--- src/rtl/cpu19_pkg.sv ---
// Shared types and constants for the 19-bit CPU instruction-cycle controller:
// phase codes, opcodes, fetch T-indices and the execute-length table.
package cpu19_pkg;

  typedef enum logic [2:0] {
    PH_IDLE     = 3'd0,
    PH_FETCH    = 3'd1,
    PH_DECODE   = 3'd2,
    PH_INDIRECT = 3'd3,
    PH_EXECUTE  = 3'd4,
    PH_INTR     = 3'd5,
    PH_HALT     = 3'd6
  } phase_t;

  localparam int CPU_NUM_T  = 16;
  localparam int CPU_OPC_W  = 5;
  localparam int CPU_EXEC_W = 4;

  localparam logic [4:0] OPC_NOP = 5'h00;
  localparam logic [4:0] OPC_LDA = 5'h01;
  localparam logic [4:0] OPC_STA = 5'h02;
  localparam logic [4:0] OPC_ADD = 5'h03;
  localparam logic [4:0] OPC_JMP = 5'h04;
  localparam logic [4:0] OPC_MUL = 5'h05;
  localparam logic [4:0] OPC_CLR = 5'h06;
  localparam logic [4:0] OPC_HLT = 5'h1F;

  localparam int INTR_CYC   = 3;
  localparam int T_FETCH_AR = 0;
  localparam int T_FETCH_IR = 1;

  // Execute cycles per opcode; a zero entry is stretched to one cycle by the controller.
  function automatic logic [3:0] exec_len_lut(input logic [4:0] opc);
    case (opc)
      OPC_NOP: return 4'd1;
      OPC_LDA: return 4'd3;
      OPC_STA: return 4'd2;
      OPC_ADD: return 4'd3;
      OPC_JMP: return 4'd1;
      OPC_MUL: return 4'd15;
      OPC_CLR: return 4'd0;
      OPC_HLT: return 4'd1;
      default: return 4'd1;
    endcase
  endfunction

endpackage

--- src/rtl/exec_len_rom.sv ---
// Combinational opcode -> execute-cycle-count lookup backed by the cpu19_pkg table.
module exec_len_rom
  import cpu19_pkg::*;
#(
  parameter int OPC_W  = CPU_OPC_W,
  parameter int EXEC_W = CPU_EXEC_W
) (
  input  logic [OPC_W-1:0]  i_opcode,
  output logic [EXEC_W-1:0] o_exec_len
);

  assign o_exec_len = EXEC_W'(exec_len_lut(CPU_OPC_W'(i_opcode)));

endmodule

--- src/rtl/instr_cycle_ctrl.sv ---
// Instruction-cycle controller: phase FSM, execute counter, watchdog and, with
// SC_ONEHOT_CHECK_EN defined, a sequence-counter one-hot/index checker.
module instr_cycle_ctrl
  import cpu19_pkg::*;
#(
  parameter int NUM_T  = CPU_NUM_T,
  parameter int OPC_W  = CPU_OPC_W,
  parameter int EXEC_W = CPU_EXEC_W
) (
  input  logic             i_clk,
  input  logic             i_clr_n,
  input  logic [NUM_T-1:0] i_t_state,
  input  logic             i_start,
  input  logic [OPC_W-1:0] i_opcode,
  input  logic             i_ind,
  input  logic             i_exec_done,
  input  logic             i_irq,
  input  logic             i_ien,
  output logic             o_sc_clr,
  output logic             o_sc_en,
  output logic [2:0]       o_phase,
  output logic             o_ld_ar,
  output logic             o_mem_rd,
  output logic             o_ld_ir,
  output logic             o_inc_pc,
  output logic             o_irq_ack,
  output logic             o_halted,
  output logic             o_seq_err
);

  localparam logic [2:0] S_IDLE     = PH_IDLE;
  localparam logic [2:0] S_FETCH    = PH_FETCH;
  localparam logic [2:0] S_DECODE   = PH_DECODE;
  localparam logic [2:0] S_INDIRECT = PH_INDIRECT;
  localparam logic [2:0] S_EXECUTE  = PH_EXECUTE;
  localparam logic [2:0] S_INTR     = PH_INTR;
  localparam logic [2:0] S_HALT     = PH_HALT;

  logic [2:0]        r_phase;
  logic [EXEC_W-1:0] r_exec_len;
  logic [EXEC_W-1:0] r_ec;
  logic [1:0]        r_ic;
  logic              r_ld_ar, r_mem_rd, r_ld_ir, r_inc_pc, r_irq_ack, r_halted, r_seq_err;

  logic [EXEC_W-1:0] w_rom_len;
  logic [EXEC_W-1:0] w_len_eff;
  logic [2:0]        w_next;
  logic              w_exec_end, w_intr_end, w_ending, w_running, w_wdog;
  logic              w_sc_clr, w_sc_en, w_fetch_t1, w_chk_err;

  exec_len_rom #(
    .OPC_W (OPC_W),
    .EXEC_W(EXEC_W)
  ) u_exec_len_rom (
    .i_opcode  (i_opcode),
    .o_exec_len(w_rom_len)
  );

  assign w_len_eff  = (r_exec_len == '0) ? EXEC_W'(1) : r_exec_len;
  assign w_exec_end = (r_phase == S_EXECUTE) &&
                      (i_exec_done || (r_ec == w_len_eff - EXEC_W'(1)));
  assign w_intr_end = (r_phase == S_INTR) && (r_ic == 2'(INTR_CYC - 1));
  assign w_ending   = w_exec_end || w_intr_end;
  assign w_running  = (r_phase != S_IDLE) && (r_phase != S_HALT);
  // A counter reaching its last T-state without an end means the sequence ran away.
  assign w_wdog     = w_running && i_t_state[NUM_T-1] && !w_ending;

  // Counter controls are decoded, not registered, so the clear lands on the very next edge.
  assign w_sc_clr   = !w_running || w_ending || w_wdog;
  assign w_sc_en    = w_running && !w_sc_clr;
  assign w_fetch_t1 = (r_phase == S_FETCH) && i_t_state[T_FETCH_AR] && !w_sc_clr;

  always_comb begin
    // NOTE: default assignment first keeps this block free of inferred latches.
    w_next = r_phase;
    if (w_wdog) begin
      w_next = S_FETCH;
    end else begin
      case (r_phase)
        S_IDLE, S_HALT: if (i_start) w_next = S_FETCH;
        S_FETCH:        if (i_t_state[T_FETCH_IR]) w_next = S_DECODE;
        S_DECODE: begin
          if (i_opcode == OPC_HLT) w_next = S_HALT;
          else if (i_ind)          w_next = S_INDIRECT;
          else                     w_next = S_EXECUTE;
        end
        S_INDIRECT:     w_next = S_EXECUTE;
        S_EXECUTE:      if (w_exec_end) w_next = (i_irq && i_ien) ? S_INTR : S_FETCH;
        S_INTR:         if (w_intr_end) w_next = S_FETCH;
        default:        w_next = S_IDLE;
      endcase
    end
  end

  // Strobes are registered from the next-state view so each lands in its own T-state cycle.
  always_ff @(posedge i_clk or negedge i_clr_n) begin
    if (!i_clr_n) begin
      r_phase    <= S_IDLE;
      r_exec_len <= '0;
      r_ec       <= '0;
      r_ic       <= '0;
      r_ld_ar    <= 1'b0;
      r_mem_rd   <= 1'b0;
      r_ld_ir    <= 1'b0;
      r_inc_pc   <= 1'b0;
      r_irq_ack  <= 1'b0;
      r_halted   <= 1'b0;
      r_seq_err  <= 1'b0;
    end else begin
      // NOTE: non-blocking assignments so every register samples pre-edge values.
      r_phase   <= w_next;
      r_ec      <= (r_phase == S_EXECUTE && !w_exec_end) ? r_ec + EXEC_W'(1) : '0;
      r_ic      <= (r_phase == S_INTR && !w_intr_end) ? r_ic + 2'd1 : 2'd0;
      if (r_phase == S_DECODE) r_exec_len <= w_rom_len;
      r_ld_ar   <= (w_next == S_FETCH && w_sc_clr) || (w_next == S_INDIRECT);
      r_mem_rd  <= w_fetch_t1 || (w_next == S_INDIRECT);
      r_ld_ir   <= w_fetch_t1;
      r_inc_pc  <= w_fetch_t1;
      r_irq_ack <= (w_next == S_INTR) && (r_phase != S_INTR);
      r_halted  <= (w_next == S_HALT);
      r_seq_err <= r_seq_err || w_wdog || w_chk_err;
    end
  end

`ifdef SC_ONEHOT_CHECK_EN
  logic [$clog2(NUM_T)-1:0] r_exp_idx;

  always_ff @(posedge i_clk or negedge i_clr_n) begin
    if (!i_clr_n)      r_exp_idx <= '0;
    else if (w_sc_clr) r_exp_idx <= '0;
    else if (w_sc_en)  r_exp_idx <= r_exp_idx + 1'b1;
  end

  assign w_chk_err = w_sc_en && (($countones(i_t_state) != 1) ||
                                 (i_t_state != (NUM_T'(1) << r_exp_idx)));
`else
  logic w_unused_t;

  assign w_chk_err  = 1'b0;
  // Middle T-states only matter to the checker.
  assign w_unused_t = ^i_t_state[NUM_T-2:T_FETCH_IR+1];
`endif

  assign o_sc_clr  = w_sc_clr;
  assign o_sc_en   = w_sc_en;
  assign o_phase   = r_phase;
  assign o_ld_ar   = r_ld_ar;
  assign o_mem_rd  = r_mem_rd;
  assign o_ld_ir   = r_ld_ir;
  assign o_inc_pc  = r_inc_pc;
  assign o_irq_ack = r_irq_ack;
  assign o_halted  = r_halted;
  assign o_seq_err = r_seq_err;

endmodule

--- config.mk ---
export PLATFORM = asap7
export DESIGN_NAME = instr_cycle_ctrl
export DESIGN_NICKNAME = d
export VERILOG_FILES = /design/src/rtl/cpu19_pkg.sv /design/src/rtl/exec_len_rom.sv /design/src/rtl/instr_cycle_ctrl.sv
export SDC_FILE = /design/constraint.sdc
export NUM_CORES = 1
export LEC_CHECK = 0
export BUFFER_PORTS_ARGS = -buffer_cell BUFx3_ASAP7_75t_R
export CELL_PAD_IN_SITES_DETAIL_PLACEMENT = 1
export CELL_PAD_IN_SITES_GLOBAL_PLACEMENT = 2
export CORE_MARGIN = 1.5
export CORE_UTILIZATION = 33
export CORNER = BC
export CTS_BUF_LIST = BUFx16f_ASAP7_75t_R
export DETAILED_ROUTE_END_ITERATION = 7
export MAX_ROUTING_LAYER = M5
export PLACE_DENSITY_LB_ADDON = 0.25
export SYNTH_ARGS = -nofsm -noshare
export SYNTH_HDL_FRONTEND = slang
export SYNTH_SLANG_ARGS = --single-unit
--- constraint.sdc ---
# times in ps, capacitances in fF
create_clock -name i_clk -period 261 [get_ports i_clk]
set_clock_uncertainty 10 [all_clocks]
set_input_delay 65.25 -clock i_clk [delete_from_list [all_inputs] [get_ports i_clk]]
set_output_delay 65.25 -clock i_clk [all_outputs]
set_load 0.5 [all_outputs]
==> reports/metrics.cfg, run 1 <==
[clocking]
cts_root_buf = BUFx16f
cts.sinks = 18
clock_latency_ps = 28
clk_pin_slew_worst_paths_ps = 8
holdBufCountCts = 0
numCtsBuffers = 3
tritoncts = built
htree_levels = 1
cts_buffer_depth = 2

[timing]
finalCriticalPeriod_ps = 269
fin_crit_sh_pct = 103
finalSetupViolCount = 2
rsz0062_at_grt = true
slew_viol_final = 0
fmax_ghz = 3.71
slew_headroom_pct = 86.5
fin_setup_tns_ps = -11.2
worst_slack_ps = -8.29
worstMarginPinSlew_ps = 43.2
timing_hold_violations_final = 0

[logic_synthesis]
netlist.area_leader.share_pct = 38.8
synth.distinct_cells = 35
synthTopCellsByArea = DFFASRHQNx1, AND3x1, INVx1
ys_warn_count = 1
syn_area_um2 = 17.6
synth_area_per_cell_um2 = 0.134
ys_ff_latch = 18
synth_common_cells = DFFASRHQNx1, INVx1, AND3x1
netlist_instances = 131
synth_top_area_cell = DFFASRHQNx1
synthFlopType = DFFASRHQNx1
synth-seq-area-share_pct = 38.8
async_flop_share_pct = 100

[global_routing]
grt_pass1_vias = 1386
grt_pass1_wl_um = 623
grt.overflow.total = 0
grtUsageTotal_pct = 5.90
grt_most_used_layer = M2
grt_start_max_net_pins = 19
gr-usage-m4_pct = 1.19
grtUsagem3_pct = 9.08
use_m2_pct = 9.46

[floorplan]
dieWidth_um = 10.3
core_area_um2 = 51.2
die-area_um2 = 106
die_h_um = 10.3
ioPinCount = 40
num_rows = 26
initial_core_util_pct = 34.4

[detailed_routing]
viasPerCell = 5.77
route.detailed.drc = 0
routed_wl_um = 386
via_count = 1379
wl_per_cell_um = 1.62
drt_iter0_markers = 12
drtPass1Iterations = 4
ant_nets = 0

[placed_design]
port_buffers = 26
gp_congestion = 0.518
dp_hpwl_um = 317

[critical_path]
required_ps = 186
critical_path_class = flip-flop to output pin
path_max_fanout = 5
rrSetupSlack_ps = 32
cp-end-kind = output pin
crit_arrival_ps = 194
start_kind = flip-flop

[min_path]
hold_path.class = input port to async pin

[power]
power.switching_w = 0.000226
internal_power_w = 0.000397
vdd_drop_max_mv = 5.02
power.density_mw_per_mm2 = 26100
pwr-share-seq_pct = 22.4
sw_frac_of_total_pct = 36.3
clock_power_share_pct = 24.0
power_w = 0.000623
leakagePower_nw = 13.7
comb_power_share_pct = 53.7

[outcome]
violations = setup timing
status = complete, but fails checks

[final_layout]
diodes = 0
syn2layout_area_growth_pct = 35.4
nets = 216
drive_gt1_share_pct = 41.7

[run]
cap_viol_max_count = 0

## per-stage QoR
stage	hold slack, ps	worst slack (ps)	util (%)	cell area (µm²)	cells
global route	29.5	-14.6	46.6	23.8	239
detailed placement	32.4	11.2	43.1	22.1	227
global placement	32.6	13.1	43.1	22.1	227
CTS	28.8	-9.38	46.0	23.6	236
finish	29.2	-8.29	46.6	23.8	239
floorplan	30.8	23.0	-	18.3	148
## final timing paths
path                                from  endpoint  cells past startpoint
hold / removal                   i_clr_n   r_ec[3]                      1
setup / recovery           r_exec_len[2]   o_sc_en                      7
hold reg to reg                  r_ic[0]   r_ic[0]                      1
min in group i_clk               r_ic[0]   r_ic[0]                      1
setup reg to reg              o_phase[1]   o_ld_ar                      7
max in group asynchronous        i_clr_n  o_mem_rd                      1
## routing by layer
layer  up-vias  share of wire, %  routed length [µm]
M1         553                 -                   -
M2         767                40                 155
M3          43                51                 197
M4          16               3.9                  15
M5           0               4.7                  18
M6           0                 0                   0
M7           -                 0                   0
## worst max-delay path, stage by stage, from the launching register on
cell and delay [ps]:
DFFASRHQNx1 52, NOR2x1 13, OA211x2 31, AOI21x1 10, AO21x2 14, AO21x1 18, AND2x2 16, BUFx3 11
## layout by cell type (no fill, tap or decap), drive strengths merged
cell type / instances
NAND3: 1
AO21: 8
BUF: 43
OR5: 2
AND4: 8
NOR2: 7
AOI22: 1
AND5: 3
AOI211: 3
AND2: 5
NAND2: 5
OR4: 2
INV: 22
OA211: 5
AOI21: 2
AO221: 1
DFFASRHQN: 18
OR2: 6
OA21: 4
OAI21: 3
XOR2: 2
OR3: 8
AO32: 1
TIEHI: 18
AND3: 9
## power groups by stage
| stage | Sequential, W | Combinational [W] | Clock (W) |
|---|---|---|---|
| after floorplan | 0.000130 | 0.000258 | 0 |
| after global placement | 0.000140 | 0.000313 | 0 |
| after detailed placement | 0.000141 | 0.000316 | 0 |
| after CTS | 0.000140 | 0.000325 | 0.000150 |
| after global routing | 0.000141 | 0.000350 | 0.000154 |
| final | 0.000139 | 0.000334 | 0.000149 |
## flip-flops by register name, indices dropped and copies added (netlist names)
| register | count |
|---|---|
| o_seq_err | 1 |
| o_inc_pc | 1 |
| o_mem_rd | 1 |
| r_ic | 2 |
| r_exec_len | 3 |
| o_phase | 3 |
| o_halted | 1 |
| r_ec | 4 |
| o_ld_ar | 1 |
| o_irq_ack | 1 |
## logic make-up after synthesis
| kind of cell | count (synthesis) | synth area share, % |
|---|---|---|
| buffers and inverters | 26 | 9.03 |
| flip-flops | 18 | 38.8 |
| other | 1 | 0.249 |
| AO/OA/AOI/OAI | 28 | 18.3 |
| XOR/XNOR | 2 | 1.82 |
| AND/OR/NAND/NOR | 56 | 31.8 |
## final cells by class
class                      instances  area [µm²]
fill                             345        27.4
multi-input combinational         86        9.16
sequential                        18        6.82
timing repair buffer              40        3.50
tap                               52        1.52
inverter                          21        1.02
clock buffer                       3       0.962
tie                               18       0.787
clock inverter                     1      0.0583
## repair_timing
item	CTS	global route
resized for setup	2	0
setup buffers	5	3
endpoints found under the setup margin	2	2
pin swaps	2	3
No activity file was read; power rests on OpenSTA's default activity.
==> run 2, diff against run 1 <==
==> constraint.sdc (replaced) <==
# times in ps, capacitances in fF
create_clock -name i_clk -period 261 [get_ports i_clk]
set_clock_uncertainty 10 [all_clocks]
set_input_delay 0 -clock i_clk [delete_from_list [all_inputs] [get_ports i_clk]]
set_output_delay 0 -clock i_clk [all_outputs]
set_load 0.5 [all_outputs]
==> reports/metrics.cfg, run 2 (synthesis results as in run 1) <==
[detailed_routing]
drtPass1Iterations = 2  ; -2
drt_iter0_markers = 16  ; +4
drt-m2-wl_um = 149  ; -3.9%
viasPerCell = 5.44  ; -5.7%
m4_wirelength_um = 17  ; +13%
wl_per_cell_um = 1.55  ; -3.8%
highest_layer = M5
via_count = 1327  ; -3.8%
routed_wl_um = 379  ; -1.8%
wl_m3_um = 193  ; -2.0%
ant_nets = 0  ; unchanged
route.detailed.drc = 0  ; unchanged

[timing]
slew_headroom_pct = 78.4  ; -8.1 points
holdWs_ps = 0.815  ; -28.4 ps
worstMarginPinSlew_ps = 69.1  ; +25.8 ps
slew_viol_final = 0  ; unchanged
rsz0062_at_grt = false
finalSetupViolCount = 0  ; -2
worst_slack_ps = 34.6  ; +42.9 ps
fin_crit_sh_pct = 86.7  ; -16 points
finalCriticalPeriod_ps = 226  ; -42.9 ps
fin_setup_tns_ps = 0  ; +11.2 ps
timing_hold_violations_final = 0  ; unchanged
fmax_ghz = 4.42  ; +19%

[critical_path]
cp-end-kind = output pin
crit_arrival_ps = 216  ; +22 ps
critical-path-top-delay-family = compound AO/OA/AOI/OAI gates
reg2reg_from = o_phase[1]
path_cells = OA211x2 > AOI21x1 > AO21x2 > AO21x1 > AND2x2 > BUFx3
startpoint = r_ec[0]
path_max_fanout = 7  ; +2
cp_num_buf_inv = 1  ; unchanged
start_kind = flip-flop
cpPeakStageDelay_ps = 58  ; +6 ps
required_ps = 251  ; +65 ps
critical_path_class = flip-flop to output pin
slowest_stage = DFFASRHQNx1

[final_layout]
final_common_cell = BUFx3
fin_area_um2 = 24.0  ; +0.67%
fillers = 360  ; +4.3%
drive_gt1_share_pct = 42.2  ; +0.48 points
regArea_um2 = 6.82  ; unchanged
regMostFlops = r_ec
syn2layout_area_growth_pct = 36.3
multi_input_area_um2 = 9.14  ; -0.16%
final_cells = 244  ; +2.1%
largest_reg_flops = 4  ; unchanged
diodes = 0  ; unchanged
layout_common_cells = BUFx3, INVx1, DFFASRHQNx1, TIEHIx1, BUFx2
nets = 221  ; +2.3%

[placed_design]
gp_congestion = 0.522  ; +0.91%
post-place-ws_ps = 42.0  ; +30.8 ps
dp_cells = 223  ; -1.8%
dpl_cell_area_um2 = 21.7  ; -1.6%
port_buffers = 26  ; unchanged
dp_hpwl_um = 303  ; -4.4%

[clocking]
cts_root_buf = BUFx16f
cts_buffer_depth = 2  ; unchanged
htree_levels = 1  ; unchanged
tritoncts = built
clock_latency_ps = 29  ; about the same
numCtsBuffers = 3  ; unchanged
cts.sinks = 18  ; unchanged
cts_setup_buffers = 0  ; -5
clk_pin_slew_worst_paths_ps = 8  ; about the same

[global_routing]
grt_pass1_vias = 1436  ; +3.6%
grt_start_max_net_pins = 19  ; unchanged
grt.overflow.total = 0  ; unchanged
grtUsageTotal_pct = 5.90  ; about the same
grt_pass1_wl_um = 632  ; +1.4%

[floorplan]
die-area_um2 = 106  ; unchanged
initial_core_util_pct = 34.4  ; unchanged
die_h_um = 10.3  ; unchanged
core_area_um2 = 51.2  ; unchanged
num_rows = 26  ; unchanged
dieWidth_um = 10.3  ; unchanged
ioPinCount = 40  ; unchanged

[outcome]
status = finished clean

[power]
vdd_drop_max_mv = 4.44  ; -12%
power.density_mw_per_mm2 = 25000  ; -4.2%
leakagePower_nw = 13.0  ; -4.8%

[run]
cap_viol_max_count = 0  ; unchanged

[min_path]
hold_path.class = input port to flip-flop
hp-start = i_opcode[2]

==> run 2: routing by layer <==
layer  vias up  global-route usage (%)
M3          44                    9.48
M4          17                    1.19
M7           -                       -
M2         703                    9.12
M6           0                       -
M1         563                       -
M5           0                    2.23
==> run 2: tightest hold or removal path: stages <==
cell	delay, ps
BUFx3	11
NAND2x1	5
OA21x2	11
AND3x1	11
AO21x1	12
==> run 2: worst paths after layout <==
check                                end  slack, ps  cells past startpoint
min                        r_exec_len[1]        0.8                      5
min in group asynchronous        r_ec[1]          3                      4
max in group asynchronous     o_phase[1]        225                      4
max                              o_sc_en         35                      6
min reg2reg                      r_ic[0]         34                      1
max reg2reg                      o_ld_ar         42                      5
==> run 2: cell type report <==
class,instances,area share [%]
timing repair buffer,45,15.4
tap,52,6.32
inverter,21,4.19
tie,18,3.28
clock inverter,1,0.243
clock buffer,3,4.01
multi-input combinational,86,38.1
sequential,18,28.4
==> run 2: power breakdown <==
part           leakage (nW)  switching, W  internal, W
clock network          1.01     0.0000433     0.000106
registers              1.92     0.0000299     0.000115
logic                  10.1      0.000148     0.000158
total                  13.0      0.000221     0.000380
==> run 2: repair_timing <==
action	CTS	global route
hold buffers	17	0
setup endpoints to repair	0	0
hold endpoints to repair	28	0
gates resized for setup	0	0
==> run 2: metrics by stage <==
stage	util (%)	power, W
4_1_cts	46.9	0.000606
2_1_floorplan	-	0.000388
5_1_grt	46.9	0.000624
3_3_place_gp	42.5	0.000447
3_5_place_dp	42.5	0.000449
6_report	46.9	0.000601
==> run 3, diff against run 2 <==
--- a/config.mk
+++ b/config.mk
@@ -5,10 +5,10 @@
 export SDC_FILE = /design/constraint.sdc
 export NUM_CORES = 1
 export LEC_CHECK = 0
+export ABC_AREA = 1
 export BUFFER_PORTS_ARGS = -buffer_cell BUFx3_ASAP7_75t_R
 export CELL_PAD_IN_SITES_DETAIL_PLACEMENT = 1
 export CELL_PAD_IN_SITES_GLOBAL_PLACEMENT = 2
-export CORE_MARGIN = 1.5
 export CORE_UTILIZATION = 33
 export CORNER = BC
 export CTS_BUF_LIST = BUFx16f_ASAP7_75t_R
==> reports/metrics.cfg, run 3 <==
[outcome]
status = finished clean

[run]
cap_viol_max_count = 0  ; unchanged

[power]
pwr-share-seq_pct = 24.9  ; +0.7 points
power.density_mw_per_mm2 = 24200  ; -3.6%
vdd_drop_max_mv = 5.06  ; +14%
comb_power_share_pct = 49.9  ; -1.1 points
sw_frac_of_total_pct = 41.3  ; +4.5 points
internal_power_w = 0.000347  ; -8.7%
leakagePower_nw = 12.7  ; -2.4%
power.switching_w = 0.000244  ; +10%
clock_power_share_pct = 25.2  ; +0.4 points

[timing]
worstMarginPinSlew_ps = 61.2  ; -7.90 ps
fin_crit_sh_pct = 92.7  ; +6.0 points
holdWs_ps = 2.10  ; +1.28 ps
timing_hold_violations_final = 0  ; unchanged
finalCriticalPeriod_ps = 242  ; +15.6 ps
slew_headroom_pct = 80.9  ; +2.5 points
rsz0062_at_grt = false
finalSetupViolCount = 0  ; unchanged
fmax_ghz = 4.13  ; -6.4%
fin_setup_tns_ps = 0  ; unchanged
slew_viol_final = 0  ; unchanged

[clocking]
clock_latency_ps = 28  ; about the same
numCtsBuffers = 3  ; unchanged
tritoncts = built
cts.sinks = 18  ; unchanged
cts_buffer_depth = 2  ; unchanged
clk_pin_slew_worst_paths_ps = 8  ; about the same
htree_levels = 1  ; unchanged
cts_root_buf = BUFx16f

[floorplan]
die-area_um2 = 88.4  ; -17%
num_rows = 27  ; +3.8%
die_h_um = 9.40  ; -8.7%
core_area_um2 = 53.5  ; +4.6%
ioPinCount = 40  ; unchanged
dieWidth_um = 9.40  ; -8.7%
initial_core_util_pct = 33.8  ; -0.59 points

[placed_design]
dp_hpwl_um = 280  ; -7.6%
dp_cells = 237  ; +6.3%
gp_congestion = 0.513  ; -1.9%
port_buffers = 26  ; unchanged
dpl_cell_area_um2 = 22.2  ; +2.1%

[final_layout]
final_util_pct = 45.6  ; -1.2 points
final_cells = 258  ; +5.7%
diodes = 0  ; unchanged
nets = 233  ; +5.4%
syn2layout_area_growth_pct = 35.1
layout_common_cells = INVx1, BUFx3, DFFASRHQNx1, TIEHIx1, BUFx2
fin_area_um2 = 24.4  ; +1.9%
drive_gt1_share_pct = 32.4  ; -9.8 points
regMostFlops = r_ec
final_common_cell = INVx1
largest_reg_flops = 4  ; unchanged
fillers = 373  ; +3.6%

[detailed_routing]
routed_wl_um = 344  ; -9.2%
route.detailed.drc = 0  ; unchanged
via_count = 1278  ; -3.7%
viasPerCell = 4.95  ; -8.9%
drtPass1Iterations = 3  ; +1
ant_nets = 0  ; unchanged
drt_iter0_markers = 28  ; +12
wl_per_cell_um = 1.33  ; -14%

[global_routing]
grtUsageTotal_pct = 6.77  ; +0.87 points
grt_pass1_wl_um = 588  ; -7.0%
grt_start_max_net_pins = 19  ; unchanged
grt_pass1_vias = 1330  ; -7.4%
grt.overflow.total = 0  ; unchanged

[critical_path]
critical-path-top-delay-family = compound AO/OA/AOI/OAI gates
path_cells = AOI21x1 > AND2x2 > NOR2x1 > NAND2x1 > OAI21x1 > AOI21x1 > NAND2x2 > INVx1 > BUFx3
path_max_fanout = 6  ; -1
cp-end-kind = output pin
start_kind = flip-flop
cp_num_buf_inv = 2  ; +1
crit_arrival_ps = 232  ; +16 ps
required_ps = 251  ; about the same
cp_common_cell = AOI21x1
critical_path_class = flip-flop to output pin
slowest_stage = DFFASRHQNx1
cpPeakStageDelay_ps = 64  ; +6 ps

[logic_synthesis]
syn_area_um2 = 18.1  ; +2.8%
ys_ff_latch = 18  ; unchanged
async_flop_share_pct = 100  ; unchanged
yosysMostFrequentCell = INVx1
synth_common_cells = INVx1, DFFASRHQNx1, NOR2x1
ys_warn_count = 1  ; unchanged
synth_top_area_cell = DFFASRHQNx1
synth.distinct_cells = 30  ; -14%
netlist.area_leader.share_pct = 37.7  ; -1.1 points
netlist_instances = 144  ; +9.9%
synthFlopType = DFFASRHQNx1
synth_area_per_cell_um2 = 0.126  ; -6.5%
synthTopCellsByArea = DFFASRHQNx1, INVx1, NOR2x1
synth-seq-area-share_pct = 37.7  ; -1.1 points

[min_path]
hold_path.class = input port to flip-flop

==> run 3: cell types whose count changed after synthesis, sizes merged, moves of 7 or more <==
cell | previous run | this run
NAND2 | 5 | 15
NOR2 | 7 | 18
OR3 | 8 | 1
INV | 21 | 35
AND4 | 8 | 1
OAI21 | 3 | 10
==> run 3: cells by family (layout without fill, tap and decap cells) <==
group / count (synthesis) / count (layout) / synth area share [%]
AOI/OAI and AO/OA: 26 / 26 / 16.7
buffers and inverters: 39 / 82 / 11.6
and+or+nand+nor: 56 / 56 / 30.1
DFF: 18 / 18 / 37.7
xor gates and xnor gates: 4 / 4 / 3.71
other: 1 / 18 / 0.242
==> run 3: layout make-up <==
type | count | area, µm² | share of cell area [%]
clock buffer | 3 | 0.962 | 3.94
clock inverter | 1 | 0.0583 | 0.239
inverter | 35 | 1.59 | 6.50
multi-input combinational | 86 | 9.13 | 37.4
sequential | 18 | 6.82 | 27.9
tap | 54 | 1.57 | 6.44
tie | 18 | 0.787 | 3.22
timing repair buffer | 43 | 3.51 | 14.4
==> run 3: path summary, 6_finish.rpt <==
| path | start | to | slack, ps | cells past startpoint |
|---|---|---|---|---|
| worst max-delay path | r_exec_len[2] | o_sc_en | 19 | 9 |
| worst min-delay path | i_opcode[0] | r_exec_len[0] | 2 | 3 |
| worst max register to register | r_exec_len[2] | o_phase[2] | 33 | 8 |
| worst min register to register | o_seq_err | o_seq_err | 28 | 1 |
| max in group asynchronous | i_clr_n | r_exec_len[1] | 224 | 4 |
| min in group asynchronous | i_clr_n | o_mem_rd | 4 | 4 |
==> run 3: worst register-to-register path, stage by stage, from the launching register on <==
cell         delay (ps)
DFFASRHQNx1          64
AOI21x1              21
AND2x2               22
NOR2x1                9
NAND2x1               8
OAI21x1              16
AOI21x1              22
NAND2x1              24
OA21x2               19
==> run 3: routing by layer <==
layer,wire [µm],global-route usage [%]
M2,143,11.6
M3,173,10.6
M4,16,1.26
M5,11,1.80
M6,0,-
M7,0,-
==> run 3: repair_timing <==
action,4_1_cts,5_1_grt
hold buffers,17,0
setup endpoints to repair,0,0
gates resized for setup,0,0
setup buffers,0,0
endpoints found under the hold margin,33,0
==> run 3: stage by stage <==
step / power (W) / setup slack [ps]
floorplan: 0.000382 / 59.6
global placement: 0.000434 / 34.0
detailed placement: 0.000436 / 32.7
CTS: 0.000596 / 16.0
global route: 0.000614 / 6.91
finish: 0.000590 / 19.0
==> run 3: power by group through the flow <==
stage	sequential, W	clock, W	combinational (W)
global route	0.000149	0.000154	0.000311
floorplan	0.000134	0	0.000248
detailed placement	0.000149	0	0.000288
CTS	0.000148	0.000151	0.000298
global placement	0.000148	0	0.000286
finish	0.000147	0.000149	0.000294
